[src/rtl/alu_pkg.sv]
// ----------------------------------------------------------------------------
// alu_pkg
//
// Shared types and helpers for the ALU result stage.
//   - ALU_Sel encodings for the three operations the ALU implements.
//   - alu_res_t: one captured ALU result (data, flags, sel, destination).
//   - sel_legal(): true for the encodings writeback may commit.
// ----------------------------------------------------------------------------
package alu_pkg;

    localparam int ALU_DATA_W = 32;
    localparam int ALU_RD_W   = 5;
    localparam int ALU_SEL_W  = 4;

    localparam logic [ALU_SEL_W-1:0] ALU_SEL_AND = 4'b0000;
    localparam logic [ALU_SEL_W-1:0] ALU_SEL_OR  = 4'b0001;
    localparam logic [ALU_SEL_W-1:0] ALU_SEL_ADD = 4'b0010;

    typedef struct packed {
        logic [ALU_DATA_W-1:0] result;
        logic                  z;
        logic                  cout;
        logic [ALU_SEL_W-1:0]  sel;
        logic [ALU_RD_W-1:0]   rd;
    } alu_res_t;

    function automatic logic sel_legal(input logic [ALU_SEL_W-1:0] sel);
        return (sel == ALU_SEL_AND) || (sel == ALU_SEL_OR) || (sel == ALU_SEL_ADD);
    endfunction

endpackage

[src/rtl/alu_res_skid.sv]
// ----------------------------------------------------------------------------
// alu_res_skid
//
// One storage entry of the result stage: a valid bit plus an alu_res_t.
// The parent decides when to load or clear; this block only holds state.
//
// Ports:
//   clk      in   clock, rising edge
//   rst_n    in   asynchronous active-low reset (valid and data go to 0)
//   load_i   in   capture d_i and set valid
//   clear_i  in   drop the entry (wins over load_i)
//   d_i      in   entry to capture
//   valid_o  out  entry holds a result
//   q_o      out  held result
// ----------------------------------------------------------------------------
module alu_res_skid
    import alu_pkg::*;
(
    input  logic     clk,
    input  logic     rst_n,
    input  logic     load_i,
    input  logic     clear_i,
    input  alu_res_t d_i,
    output logic     valid_o,
    output alu_res_t q_o
);

    logic     valid_q;
    alu_res_t data_q;

    always_ff @(posedge clk or negedge rst_n) begin
        if (!rst_n) begin
            valid_q <= 1'b0;
            data_q  <= '0;
        end else if (clear_i) begin
            // Data is left as is; it is don't-care once valid drops.
            valid_q <= 1'b0;
        end else if (load_i) begin
            valid_q <= 1'b1;
            data_q  <= d_i;
        end
    end

    assign valid_o = valid_q;
    assign q_o     = data_q;

endmodule

[src/rtl/alu_result_stage.sv]
// ----------------------------------------------------------------------------
// alu_result_stage
//
// Registered stage behind the 32-bit ALU. Captures ALU_Out, z, coutfin, the
// producing ALU_Sel and the destination register, and hands them to
// writeback. A main register plus one skid entry let the ALU side see a
// registered in_ready, so writeback back-pressure never reaches the ALU
// combinationally.
//
// Handshake (both sides): a beat transfers on a rising edge where valid and
// ready are both high. A producer holding valid keeps its payload stable
// until the transfer; ready never depends combinationally on valid.
//
// Optional feature: define ALU_RES_PERF_EN to add saturating perf counters
// (perf_acc, perf_stall) and the CNT_W parameter.
//
// Ports:
//   clk, rst_n                clock / async active-low reset
//   flush                     synchronous kill of all buffered results
//   in_valid / in_ready       ALU-side handshake (in_ready = !skid valid)
//   in_result/z/cout/sel/rd   ALU result, flags, ALU_Sel, destination
//   out_valid / out_ready     writeback-side handshake
//   out_result/z/cout/rd      registered result fields
//   out_wb_en                 out_valid && legal sel && out_rd != 0
//   perf_acc, perf_stall      accepted beats / stall cycles (ALU_RES_PERF_EN)
// ----------------------------------------------------------------------------
module alu_result_stage
    import alu_pkg::*;
#(
    parameter int DATA_W = ALU_DATA_W,
    parameter int RD_W   = ALU_RD_W,
    parameter int SEL_W  = ALU_SEL_W
`ifdef ALU_RES_PERF_EN
    ,
    parameter int CNT_W  = 16
`endif
) (
    input  logic              clk,
    input  logic              rst_n,
    input  logic              flush,
    input  logic              in_valid,
    output logic              in_ready,
    input  logic [DATA_W-1:0] in_result,
    input  logic              in_z,
    input  logic              in_cout,
    input  logic [SEL_W-1:0]  in_sel,
    input  logic [RD_W-1:0]   in_rd,
    output logic              out_valid,
    input  logic              out_ready,
    output logic [DATA_W-1:0] out_result,
    output logic              out_z,
    output logic              out_cout,
    output logic [RD_W-1:0]   out_rd,
    output logic              out_wb_en
`ifdef ALU_RES_PERF_EN
    ,
    output logic [CNT_W-1:0]  perf_acc,
    output logic [CNT_W-1:0]  perf_stall
`endif
);

    alu_res_t in_res;
    alu_res_t main_d, main_q;
    alu_res_t skid_q;
    logic     main_valid, skid_valid;
    logic     main_load, main_clear;
    logic     skid_load, skid_clear;
    logic     accept, drain;

    assign in_res = '{result: in_result, z: in_z, cout: in_cout, sel: in_sel, rd: in_rd};

    // skid_valid is a flop output, so in_ready is registered.
    assign in_ready = !skid_valid;
    assign accept   = in_valid && in_ready;
    assign drain    = main_valid && out_ready;

    // The skid entry is older than anything on the input, so it refills
    // main first to keep FIFO order.
    assign main_d = skid_valid ? skid_q : in_res;

    always_comb begin
        main_load  = 1'b0;
        main_clear = 1'b0;
        skid_load  = 1'b0;
        skid_clear = 1'b0;
        if (flush) begin
            main_clear = 1'b1;
            skid_clear = 1'b1;
        end else begin
            // skid_valid implies main_valid, so "drain || !main_valid"
            // reduces to drain on this branch.
            if (skid_valid && drain) begin
                main_load  = 1'b1;
                skid_clear = 1'b1;
            end else if (accept && (drain || !main_valid)) begin
                main_load = 1'b1;
            end else if (drain) begin
                main_clear = 1'b1;
            end
            // accept implies skid empty, so this never collides with skid_clear.
            if (accept && main_valid && !out_ready) begin
                skid_load = 1'b1;
            end
        end
    end

    alu_res_skid u_main (
        .clk     (clk),
        .rst_n   (rst_n),
        .load_i  (main_load),
        .clear_i (main_clear),
        .d_i     (main_d),
        .valid_o (main_valid),
        .q_o     (main_q)
    );

    alu_res_skid u_skid (
        .clk     (clk),
        .rst_n   (rst_n),
        .load_i  (skid_load),
        .clear_i (skid_clear),
        .d_i     (in_res),
        .valid_o (skid_valid),
        .q_o     (skid_q)
    );

    assign out_valid  = main_valid;
    assign out_result = main_q.result;
    assign out_z      = main_q.z;
    assign out_cout   = main_q.cout;
    assign out_rd     = main_q.rd;
    // Illegal sel results still flow through but must not be committed;
    // rd 0 is the hardwired zero register.
    assign out_wb_en  = main_valid && sel_legal(main_q.sel) && (main_q.rd != '0);

`ifdef ALU_RES_PERF_EN
    logic [CNT_W-1:0] perf_acc_q, perf_acc_d;
    logic [CNT_W-1:0] perf_stall_q, perf_stall_d;

    always_comb begin
        perf_acc_d   = perf_acc_q;
        perf_stall_d = perf_stall_q;
        if (accept && !flush && (perf_acc_q != '1)) begin
            perf_acc_d = perf_acc_q + CNT_W'(1);
        end
        if (main_valid && !out_ready && (perf_stall_q != '1)) begin
            perf_stall_d = perf_stall_q + CNT_W'(1);
        end
    end

    // Counters survive flush; only reset clears them.
    always_ff @(posedge clk or negedge rst_n) begin
        if (!rst_n) begin
            perf_acc_q   <= '0;
            perf_stall_q <= '0;
        end else begin
            perf_acc_q   <= perf_acc_d;
            perf_stall_q <= perf_stall_d;
        end
    end

    assign perf_acc   = perf_acc_q;
    assign perf_stall = perf_stall_q;
`endif

endmodule

[config.mk]
export PLATFORM = asap7
export DESIGN_NAME = alu_result_stage
export DESIGN_NICKNAME = d
export VERILOG_FILES = /design/src/rtl/alu_pkg.sv /design/src/rtl/alu_res_skid.sv /design/src/rtl/alu_result_stage.sv
export SDC_FILE = /design/constraint.sdc
export NUM_CORES = 1
export LEC_CHECK = 0
export BUFFER_PORTS_ARGS = -buffer_cell BUFx2_ASAP7_75t_R
export CORE_MARGIN = 1
export CORE_UTILIZATION = 45
export CORNER = TC
export DETAILED_ROUTE_END_ITERATION = 8
export PLACE_DENSITY = 0.77
export SETUP_SLACK_MARGIN = 40.0
export SYNTH_ARGS = -nofsm -noshare
export SYNTH_HDL_FRONTEND = slang
export SYNTH_SLANG_ARGS = --single-unit
[constraint.sdc]
# times in ps, capacitances in fF
create_clock -name clk -period 250 [get_ports clk]
set_clock_uncertainty 20 [all_clocks]
set_input_delay 37.5 -clock clk [delete_from_list [all_inputs] [get_ports clk]]
set_output_delay 37.5 -clock clk [all_outputs]
set_load 5 [all_outputs]
# Yosys cells after proc, flatten, opt, wreduce, memory -nomap -nowiden
# Cells that the tools add are included.
classes:
  eq_ne: 2
  muxes: 16
  n_bitwise: 2
  n_reduce_logical: 20
ops:
  columns: ["op", "count"]
  rows:
  - ["43-bit 2-to-1 mux", 1]
  - ["1-bit 2-to-1 mux", 15]
  - ["1-bit logical AND", 8]
  - ["5-bit nonzero test", 1]
  - ["4-bit by 1-bit equality test with 1-bit output (second input constant)", 1]
  - ["4-bit by 2-bit equality test with 1-bit output (second input constant)", 1]
  - ["4-bit zero test", 1]
  - ["2-bit AND reduction", 2]
  - ["2-bit nonzero test", 2]
  - ["1-bit zero test", 3]
  - ["1-bit logical OR", 3]
  - ["1-bit NOT", 2]
word_totals:
  register_bits: 88
  word_cells: 52

# Logic depth before layout (Yosys ltp)
# Gate-level depths: netlist of run 1.
depth:
  ltp_word: 8
  mapped_depth: 7
  ltp_nobuf: 4

# Cells and area by module
# A second synthesis of run 1 with hierarchy kept.
hier_totals:
  hier_cells: 491
  hier_area_um2: 67.622
by_module_without_submodules:
  columns: ["module", "n_inst", "cells_per_inst", "area_each_um2", "seq_area_each_um2"]
  rows:
  - ["alu_res_skid", 2, 191, 28.504, 16.680]
  - ["alu_result_stage", 1, 109, 10.614, 0.000]

# Least setup slack after synthesis of run 1
# No wires, ideal clock.
synth_path:
  kind: "flip-flop to flip-flop"
  from: "register u_skid.valid_q (netlist: u_skid.valid_o)"
  to: "register u_main.data_q, in the netlist u_main.q_o[16]"
  setup_time_ps: 26.9
  arrival_ps: 242.0
  required_time_ps: 203.1
  setup_slack_ps: -38.9
  path_stages_with_launch: 7
  path_buffers: 2
  synth_period_minus_slack_ps: 288.9
  path_cell_list: "DFFASRHQNx1 -> BUFx4f -> INVx2 -> OAI21x1 -> BUFx2 -> OR4x1 -> OAI21x1"
synth_via:
  elab_chain_len: 8
  word_cells_on_any_way: 13
synth_lines:
  columns: ["element", "line", "text"]
  rows:
  - ["start, declared", "alu_res_skid.sv:28", "logic valid_q;"]
  - ["start signal, assigned", "alu_res_skid.sv:33", "valid_q <= 1'b0;"]
  - ["start signal, assigned", "alu_res_skid.sv:37", "valid_q <= 1'b0;"]
  - ["start signal, assigned", "alu_res_skid.sv:39", "valid_q <= 1'b1;"]
  - ["1-bit zero test", "alu_result_stage.sv:73", "assign in_ready = !skid_valid;"]
  - ["1-bit logical AND", "alu_result_stage.sv:74", "assign accept = in_valid && in_ready;"]
  - ["1-bit logical AND", "alu_result_stage.sv:95", "end else if (accept && (drain || !main_valid)) begin"]
  - ["1-bit 2-to-1 mux", "alu_result_stage.sv:95", null]
  - ["1-bit 2-to-1 mux", "alu_result_stage.sv:92", "if (skid_valid && drain) begin"]
  - ["1-bit 2-to-1 mux", "alu_result_stage.sv:86", "if (flush) begin"]
  - ["1-bit NOT (no source line)", null, null]
  - ["2-bit AND reduction (no source line)", null, null]
  - ["end signal, assigned", "alu_res_skid.sv:40", "data_q <= d_i;"]
  - ["end, declared", "alu_res_skid.sv:29", "alu_res_t data_q;"]
# Parallel ways exist; a longest one is shown, timed or not.
# A chain may end at the register's enable or synchronous reset.

# Worst setup path after layout of run 1
layout_path:
  from: "register u_main.valid_q (netlist: u_main.valid_o)"
  to: "output port out_wb_en"
layout_via:
  elab_chain_len: 2
layout_lines:
  columns: ["element", "line", "text"]
  rows:
  - ["start, declared", "alu_res_skid.sv:28", null]
  - ["start signal, assigned", "alu_res_skid.sv:33", null]
  - ["start signal, assigned", "alu_res_skid.sv:37", null]
  - ["start signal, assigned", "alu_res_skid.sv:39", null]
  - ["1-bit logical AND (2 in series)", "alu_result_stage.sv:134", "assign out_wb_en = main_valid && sel_legal(main_q.sel) && (main_q.rd != '0);"]
  - ["end, declared", "alu_result_stage.sv:54", "output logic out_wb_en"]
# No other way between the ends.

==> reports/qor.yml, run 1 <==
ctsRootBufferMaster: "BUFx4"
wire_length_of_the_first_global_routing_pass_microns: 2560
timing.critical_path.required_ps: 193
power_density_nw_per_um2: 15100
max-cap-violations: 0
synth_ff_type: "DFFASRHQNx1"
post-route-min-period_ps: 295
critPathSlowestCell: "DFFASRHQNx1"
cts_made_buffers: 9
proportion_of_netlist_area_held_by_the_largest_area_contributor: 0.508
critical_path.reg2reg.endpoint: "u_main.q_o[6]"
synth-seq-area-share: 0.508
die_w_microns: 14.1
dp_worst_setup_slack_ps: -2.87
synth.lib_cells_used.distinct: 21
hold-path-cell-count: 4
syn-instance-count: 479
globalRouteOverflowTotal: 0
critPathMaxStageDelay_ps: 64
peak_vdd_ir_mv: 3.85
route.antenna.remaining_nets: 0
holdPathEnd: "u_skid.q_o[26]"
rows: 44
final.hold.worst_slack_ps: 3.69
totalWireLength_microns: 1640
worstSetupEndpointType: "output pin"
finalNetCount: 851
r2r_cells: 8
worst_path_dominant_cell_family: "flip-flops"
drt_first_pass_iters: 4
finalCritPeriodShare: 1.18
synthTopCellsByCount: "DFFASRHQNx1, AO21x1, NOR2x1, BUFx2, INVx1"
count_of_final_hold_check_violations: 0
rsz0062_at_grt: "yes"
tritoncts: "done"
outcome: "complete, but fails checks"
viasPerCell: 6.15
n_antenna_cell: 0
setup_viol_count_final: 90
grt_max_degree: 31
final_tns_setup_ps: -1821
r2r_slack_ps: -25
gpl.final_weighted_congestion: 0.542
path_max_fanout: 2
cts.reportedPaths.clkPinSlew_ps: 26
min-delay-path-class: "in -> reg"
drt_drc_violations_left: 0
synth_async_sr_flop_share: 1.00
grt.total_usage: 0.102
routed_wire_length_per_instance_microns: 1.82
fp.dieArea_sq_um: 198
drt_iter0_drc: 111
drv_slew: 0
clock_latency_on_the_worst_skew_pair_ps: 66
placeableCoreArea_sq_um: 143
worstHoldStart: "in_result[15]"
violations: "negative setup slack"
synthToLayoutAreaGrowth_pct: 50.2
top_area_cells_in_the_synthesized_netlist: "DFFASRHQNx1, AO21x1, NOR2x1"
boundaryPins: 90
initial_core_util: 0.459
relSlewSlack: 0.660
synth-seq-cells: 88
finalPower_mw: 1.49
critical_path.cell_chain: "BUFx3 -> INVx2 -> OA211x2 -> AND3x4 -> BUFx6f"
worst-slew-pin-transition_ps: 109
synth-warning-count: 1
worstPathBufferInverterCount: 3
setup.worst_path.class: "reg -> out"
cts.path.max_buffers: 2
via_count: 5507
filler_cell_count: 649
startpoint_kind_of_the_worst_setup_timing_path: "flop"
fin_ws_ps: -45.0
post-dp-hpwl_microns: 880
synth_area_sq_um: 65.7
postSynthAreaPerCell_sq_um: 0.137
clock_sinks: 88
synthMostInstantiatedCell: "DFFASRHQNx1"
cp.arrival_ps: 238
post_route_cells_drive_above_1_share: 0.481
cts.htree.levels: 3
r2r-start: "u_skid.valid_o"
first_global_vias: 5275
netlist.top_cell.by_area: "DFFASRHQNx1"
cellLeakagePower_nw: 83.1
achievable-frequency_ghz: 3.39
floorplan.die.height_microns: 14.1
placement.io_buffers: 89
==> cells by family after synthesis <==
family          after synthesis  share of synthesized area
other cells                   1                   0.000666
simple gates                137                      0.184
flops                        88                      0.508
buf+inv                     118                      0.115
compound gates              135                      0.192
==> per-stage QoR <==
stage                util  cells  cell area, sq um
finish              0.689    896              98.6
global route        0.689    896              98.6
global placement    0.533    697              76.3
floorplan               -    566              70.3
detailed placement  0.533    697              76.3
CTS                 0.668    867              95.6
==> cell type report <==
type                       count  area [sq um]  share of cell area
clock inverter                 3         0.262             0.00266
inverter                      49          2.23              0.0226
tap                           88          2.57              0.0260
clock buffer                  13          1.57              0.0160
multi-input combinational    272          26.3               0.267
timing repair buffer         295          28.4               0.288
tie                           88          3.85              0.0390
sequential                    88          33.4               0.338
==> what timing repair did <==
action | CTS | global route
cloned | 19 | 0
setup buffers | 40 | 23
endpoints found under the hold margin | 69 | 6
resized for setup | 136 | 13
hold buffers | 95 | 6
pin swaps | 22 | 11
endpoints found under the setup margin | 130 | 130
==> metal layers <==
metal	track usage	share of wire	vias to the layer above	wire, microns
M3	0.217	0.52	399	850
M1	-	-	2068	-
M5	0.0420	0.046	0	76
M2	0.216	0.33	2966	533
M6	0	0	0	0
M4	0.0233	0.11	74	174
M7	0	0	-	0
==> where the power goes <==
group	total, mW	switching, mW	leakage (nW)	internal (mW)
Clock	0.266	0.144	2.30	0.122
Combinational	0.608	0.272	64.8	0.335
Sequential	0.616	0.0870	16.0	0.529
Total	1.49	0.504	83.1	0.985
==> cells in the final DEF, fill, tap and decap left out, types with 3 or more instances in the layout <==
cell type and count:
BUFx4 10, BUFx2 149, TIEHIx1 88, NOR2x1 61, BUFx6f 31, BUFx3 96, INVx1 46, AO21x1 86
OA21x2 44, DFFASRHQNx1 88, BUFx12f 16, BUFx10 3, NOR2x2 26, OR3x1 44
==> worst max-delay path by stage <==
| stage | depth (start not counted) | start | end |
|---|---|---|---|
| final | 5 | u_main.valid_o | out_wb_en |
| after global routing | 5 | u_main.valid_o | out_wb_en |
| after detailed placement | 5 | u_main.valid_o | u_skid.q_o[40] |
| after floorplan | 6 | u_skid.valid_o | u_main.q_o[16] |
| after CTS | 5 | u_main.valid_o | out_wb_en |
| after global placement | 5 | u_main.valid_o | out_wb_en |
==> worst reg2reg max path: stages (launching register included) <==
cell,delay (ps)
DFFASRHQNx1,68
BUFx6f,26
BUFx12f,19
INVx5,8
OAI21x1,12
BUFx6f,21
NOR2x2,30
BUFx6f,32
OA21x2,24
==> flip-flops by register name, summed over array words and instances, names as in the netlist <==
register and cells:
u_skid.q_o 43, u_main.q_o 43, u_skid.valid_o 1, u_main.valid_o 1
Power figures use the tool's default switching activity.
==> run 2, diff against run 1 <==
--- a/config.mk
+++ b/config.mk
@@ -10,8 +10,9 @@
 export CORE_UTILIZATION = 45
 export CORNER = TC
 export DETAILED_ROUTE_END_ITERATION = 8
+export MAX_ROUTING_LAYER = M5
 export PLACE_DENSITY = 0.77
-export SETUP_SLACK_MARGIN = 40.0
+export SETUP_SLACK_MARGIN = 20.0
 export SYNTH_ARGS = -nofsm -noshare
 export SYNTH_HDL_FRONTEND = slang
 export SYNTH_SLANG_ARGS = --single-unit
==> reports/qor.yml, run 2 (same netlist as run 1, synthesis figures left out) <==
globalRouteOverflowTotal: 0  # unchanged
relSlewSlack: 0.401  # -0.260
grt_max_degree: 89  # +190%
r2r_slack_ps: -51  # -26 ps
rows: 44  # unchanged
layout.cells.most_common: "BUFx2"
n_antenna_cell: 0  # unchanged
final.hold.worst_slack_ps: -2.39  # -6.08 ps
drt_drc_violations_left: 0  # unchanged
post_route_cells_drive_above_1_share: 0.458  # -0.0232
setup_viol_count_final: 89  # -1.1%
power_density_nw_per_um2: 15200  # +0.58%
routed_wire_length_per_instance_microns: 1.90  # +4.0%
path_max_fanout: 7  # +5
timing.critical_path.required_ps: 291  # +99 ps
max-cap-violations: 0  # unchanged
worstSetupEndpointType: "flop"
cts_made_buffers: 9  # unchanged
r2r-start: "u_main.valid_o"
count_of_final_hold_check_violations: 4  # +4
numPlacedInstances: 694  # -0.43%
post-dp-hpwl_microns: 862  # -2.0%
worst-slew-pin-transition_ps: 192  # +83.1 ps
drt_iter0_drc: 70  # -37%
startpoint_kind_of_the_worst_setup_timing_path: "flop"
route.antenna.remaining_nets: 0  # unchanged
placement.io_buffers: 89  # unchanged
critical_path.reg2reg.endpoint: "u_skid.q_o[35]"
gpl.final_weighted_congestion: 0.579  # +6.7%
cts.htree.levels: 3  # unchanged
cts.path.max_buffers: 2  # unchanged
fp.dieArea_sq_um: 198  # unchanged
cts.reportedPaths.clkPinSlew_ps: 26  # about the same
most-common-layout-cells: "BUFx2, DFFASRHQNx1, TIEHIx1, AO21x1, BUFx3"
r2r_cells: 8  # unchanged
cp.arrival_ps: 342  # +104 ps
post-route-min-period_ps: 301  # +5.56 ps
first_global_vias: 4931  # -6.5%
boundaryPins: 90  # unchanged
cellLeakagePower_nw: 80.9  # -2.6%
drv_slew: 0  # unchanged
dpl-instance-area_sq_um: 75.8  # -0.55%
clock_latency_on_the_worst_skew_pair_ps: 64  # about the same
viasPerCell: 6.29  # +2.4%
drt_first_pass_iters: 2  # -2
rsz0062_at_grt: "yes"
violations: "negative hold slack, negative setup slack"
finalNetCount: 810  # -4.8%
final_cell_count_no_fill: 854  # -4.7%
final_design_area_no_fill_sq_um: 96.1  # -2.6%
finalCritPeriodShare: 1.20  # +0.0222
floorplan.die.height_microns: 14.1  # unchanged
initial_core_util: 0.459  # unchanged
min-delay-path-class: "in -> async"
fin_ws_ps: -50.6  # -5.56 ps
synthToLayoutAreaGrowth_pct: 46.3
via_count: 5375  # -2.4%
ctsRootBufferMaster: "BUFx4"
achievable-frequency_ghz: 3.33  # -1.8%
wire_length_of_the_first_global_routing_pass_microns: 2400  # -5.9%
totalWireLength_microns: 1620  # -0.92%
clock_sinks: 88  # unchanged
outcome: "complete, but fails checks"
placeableCoreArea_sq_um: 143  # unchanged
setup.worst_path.class: "reg -> reg"
grt.total_usage: 0.126  # +0.0242
tritoncts: "done"
die_w_microns: 14.1  # unchanged
peak_vdd_ir_mv: 3.90  # +1.4%
run 2: changes by cell type in the layout (fill, tap and decap cells not counted), sizes merged:
cell	delta
INV	-2
BUF	-40
run 2: per-layer routing:
layer | global-route usage | routed length, microns | up-vias
M5 | 0.0334 | 57 | 0
M1 | - | - | 1985
M2 | 0.233 | 596 | 2931
M7 | - | 0 | -
M3 | 0.186 | 788 | 405
M6 | - | 0 | 0
M4 | 0.0247 | 178 | 54
run 2: through the flow:
stage	power (mW)	util	setup slack, ps	hold WS [ps]	setup TNS, ps
after CTS	1.40	0.644	-47.0	3.03	-1192
after global placement	1.04	0.530	-3.96	33.6	-66.5
after floorplan	0.991	-	-30.3	-3.66	-1708
after global routing	1.50	0.672	-55.8	0.695	-3975
final	1.46	0.672	-50.6	-2.39	-3464
after detailed placement	1.05	0.530	-11.3	33.7	-530
run 2: worst max-delay path by stage:
stage	cells past startpoint	slack (ps)	to	from
2_1_floorplan	6	-30	u_main.q_o[16]	u_skid.valid_o
3_3_place_gp	6	-4	u_main.q_o[13]	u_skid.valid_o
3_5_place_dp	6	-11	u_main.q_o[0]	u_skid.valid_o
4_1_cts	5	-47	out_wb_en	u_main.valid_o
5_1_grt	5	-56	out_wb_en	u_main.valid_o
6_report	8	-51	u_skid.q_o[35]	u_main.valid_o
run 2: timing repair:
item / 4_1_cts / 5_1_grt
hold buffers: 91 / 0
setup buffers: 15 / 18
pin swaps: 23 / 20
resized for setup: 83 / 60
gates cloned: 16 / 5
endpoints found under the setup margin: 97 / 129
hold endpoints to repair: 134 / 0
run 2: critical path: stages, from the launching register on:
cell	delay, ps
DFFASRHQNx1	64
BUFx3	24
BUFx6f	18
OR3x1	39
NOR2x2	35
BUFx6f	33
BUFx16f	24
NOR2x2	10
AO21x1	23
run 2: power by group:
part	leakage (nW)	internal, mW	switching [mW]	total (mW)
clock	2.38	0.134	0.137	0.271
combinational	62.5	0.306	0.264	0.570
sequential	16.0	0.529	0.0891	0.618
run 2: final cells by class:
class	instances	area, sq um
fillers	671	47.0
flip-flops and latches	88	33.4
multi-input cells	272	26.6
repair buffers	254	25.7
tie cells	88	3.85
well taps	88	2.57
inverters	49	2.17
clock buffers	14	1.78
clock inverters	1	0.0729
==> run 3, diff against run 2 <==
--- a/config.mk
+++ b/config.mk
@@ -5,6 +5,7 @@
 export SDC_FILE = /design/constraint.sdc
 export NUM_CORES = 1
 export LEC_CHECK = 0
+export ABC_AREA = 1
 export BUFFER_PORTS_ARGS = -buffer_cell BUFx2_ASAP7_75t_R
 export CORE_MARGIN = 1
 export CORE_UTILIZATION = 45
==> reports/qor.yml, run 3 <==
outcome: "complete, but fails checks"
violations: "negative setup slack"
achievable-frequency_ghz: 3.35  # +0.65%
fin_ws_ps: -48.6  # +1.95 ps
r2r-start: "u_main.valid_o"
timing.critical_path.required_ps: 193  # -99 ps
r2r_slack_ps: -40  # +10 ps
rows: 47  # +6.8%
initial_core_util: 0.456  # -0.00319
relSlewSlack: 0.671  # +0.271
dpl-instance-area_sq_um: 85.9  # +13%
post-dp-hpwl_microns: 969  # +12%
tritoncts: "done"
top_area_cells_in_the_synthesized_netlist: "DFFASRHQNx1, NOR2x1, NAND2x1"
synth-seq-area-share: 0.453  # -0.0555
worstHoldStart: "in_sel[1]"
drt_drc_violations_left: 0  # unchanged
placement.io_buffers: 89  # unchanged
post-route-min-period_ps: 299  # -1.95 ps
cts.reportedPaths.clkPinSlew_ps: 28  # +2 ps
critical_path.cell_chain: "BUFx6f -> INVx5 -> AND3x1 -> OAI21x1 -> AOI21x1 -> BUFx3"
hold-path-cell-count: 5
dp_worst_setup_slack_ps: -21.5  # -10.2 ps
critPathMaxStageDelay_ps: 63  # about the same
synth-warning-count: 1  # unchanged
cellLeakagePower_nw: 84.5  # +4.5%
fp.dieArea_sq_um: 219  # +10%
drt_iter0_drc: 91  # +30%
drt_first_pass_iters: 3  # +1
finalCritPeriodShare: 1.19  # -0.00782
floorplan.die.height_microns: 14.8  # +5.1%
totalWireLength_microns: 1590  # -2.2%
most-common-layout-cells: "BUFx2, DFFASRHQNx1, TIEHIx1, NOR2x1, BUFx3"
cts.htree.levels: 3  # unchanged
synthTopCellsByCount: "DFFASRHQNx1, NOR2x1, NAND2x1, BUFx2, INVx1"
power_density_nw_per_um2: 13100  # -14%
startpoint_kind_of_the_worst_setup_timing_path: "flop"
post_route_cells_drive_above_1_share: 0.474  # +0.0158
gpl.final_weighted_congestion: 0.624  # +7.9%
max-cap-violations: 0  # unchanged
count_of_final_hold_check_violations: 0  # -4
clock_latency_on_the_worst_skew_pair_ps: 65  # about the same
peak_vdd_ir_mv: 4.19  # +7.4%
path_max_fanout: 2  # -5
min-delay-path-class: "in -> reg"
cts.path.max_buffers: 2  # unchanged
synthToLayoutAreaGrowth_pct: 42.9
finalPower_mw: 1.38  # -5.7%
wire_length_of_the_first_global_routing_pass_microns: 2510  # +4.3%
synth_ff_type: "DFFASRHQNx1"
viasPerCell: 5.96  # -5.4%
setup_viol_count_final: 90  # +1.1%
critical_path.reg2reg.endpoint: "u_skid.q_o[41]"
boundaryPins: 90  # unchanged
netlist.top_cell.by_area: "DFFASRHQNx1"
numPlacedInstances: 754  # +8.6%
n_antenna_cell: 0  # unchanged
r2r_cells: 9  # +1
postSynthAreaPerCell_sq_um: 0.140  # +2.0%
worstSetupEndpointType: "output pin"
synth_area_sq_um: 73.7  # +12%
die_w_microns: 14.8  # +5.1%
clock_sinks: 88  # unchanged
holdPathEnd: "u_skid.q_o[6]"
final_cell_count_no_fill: 923  # +8.1%
rsz0062_at_grt: "yes"
ctsRootBufferMaster: "BUFx4"
via_count: 5498  # +2.3%
synth-seq-cells: 88  # unchanged
finalNetCount: 872  # +7.7%
placeableCoreArea_sq_um: 162  # +13%
grt.total_usage: 0.119  # -0.00722
worst-slew-pin-transition_ps: 105  # -86.6 ps
synth.lib_cells_used.distinct: 21  # unchanged
cp.arrival_ps: 241  # -101 ps
finish.utilization: 0.651  # -0.0203
cts_made_buffers: 9  # unchanged
globalRouteOverflowTotal: 0  # unchanged
drv_slew: 0  # unchanged
proportion_of_netlist_area_held_by_the_largest_area_contributor: 0.453  # -0.0555
route.antenna.remaining_nets: 0  # unchanged
critPathSlowestCell: "DFFASRHQNx1"
setup.worst_path.class: "reg -> out"
final_design_area_no_fill_sq_um: 105  # +9.6%
synth_async_sr_flop_share: 1.00  # unchanged
syn-instance-count: 527  # +10%
grt_max_degree: 44  # -51%
routed_wire_length_per_instance_microns: 1.72  # -9.5%
layout.cells.most_common: "BUFx2"
first_global_vias: 5298  # +7.4%
-- run 3: cell types whose count changed after synthesis, moves of 7 or more --
cell	previous run	this run
NAND2x1	2	66
AOI21x1	1	45
OA21x2	44	0
OR3x1	44	0
AO21x1	86	44
OAI21x1	2	44
NAND2x2	0	24
BUFx2	57	50
-- run 3: area by class of cell --
type,instances,area [sq um]
clock inverter,3,0.277
tie,88,3.85
fill,777,56.4
inverter,47,2.65
tap,94,2.74
sequential,88,33.4
multi-input combinational,321,35.1
clock buffer,13,1.55
timing repair buffer,269,25.8
-- run 3: through the flow --
| stage | setup TNS (ps) | hold slack, ps |
|---|---|---|
| floorplan | -2720 | -3.66 |
| global placement | -1014 | 30.5 |
| detailed placement | -1497 | 29.6 |
| CTS | -2286 | 0.123 |
| global route | -3228 | -0.501 |
| finish | -2568 | 2.83 |
-- run 3: per-layer routing --
| layer | up-vias | wire length, microns | global-route usage |
|---|---|---|---|
| M7 | - | 0 | - |
| M6 | 0 | 0 | - |
| M5 | 0 | 61 | 0.0315 |
| M4 | 61 | 117 | 0.0188 |
| M3 | 280 | 860 | 0.203 |
| M2 | 3043 | 546 | 0.191 |
| M1 | 2114 | - | - |
-- run 3: what timing repair did --
item	4_1_cts	5_1_grt
hold buffers	93	6
setup buffers	16	27
resized for setup	121	73
endpoints found under the hold margin	129	6
cloned	11	0
pin swaps	23	5
endpoints found under the setup margin	128	129
-- run 3: how the worst max path moves through the flow --
stage / start / depth (start not counted) / endpoint / slack [ps]
global route: u_main.valid_o / 6 / out_wb_en / -58
finish: u_main.valid_o / 6 / out_wb_en / -49
detailed placement: u_skid.valid_o / 5 / u_skid.q_o[15] / -21
floorplan: u_skid.valid_o / 7 / u_main.q_o[0] / -39
CTS: u_main.valid_o / 6 / out_wb_en / -51
global placement: u_skid.valid_o / 5 / u_skid.q_o[12] / -18
-- run 3: worst max-delay path: cells and delay by family (launching register included) --
| family | cells | cell delay [ps] |
|---|---|---|
| AO/OA/AOI/OAI | 2 | 30 |
| AND/OR/NAND/NOR | 1 | 25 |
| flip-flops | 1 | 63 |
| buffers and inverters | 3 | 56 |
-- run 3: cell families after synthesis --
family                 share of synthesized area
AND/OR/NAND/NOR                            0.246
AO/OA/AOI/OAI                              0.193
buffers and inverters                      0.107
flip-flops                                 0.453
other                                   0.000593
-- run 3: where the power goes --
part | total, mW | internal, mW | leakage [nW] | switching [mW]
Sequential | 0.571 | 0.496 | 15.9 | 0.0745
Combinational | 0.542 | 0.251 | 66.3 | 0.291
Clock | 0.264 | 0.119 | 2.26 | 0.145
Total | 1.38 | 0.866 | 84.5 | 0.510
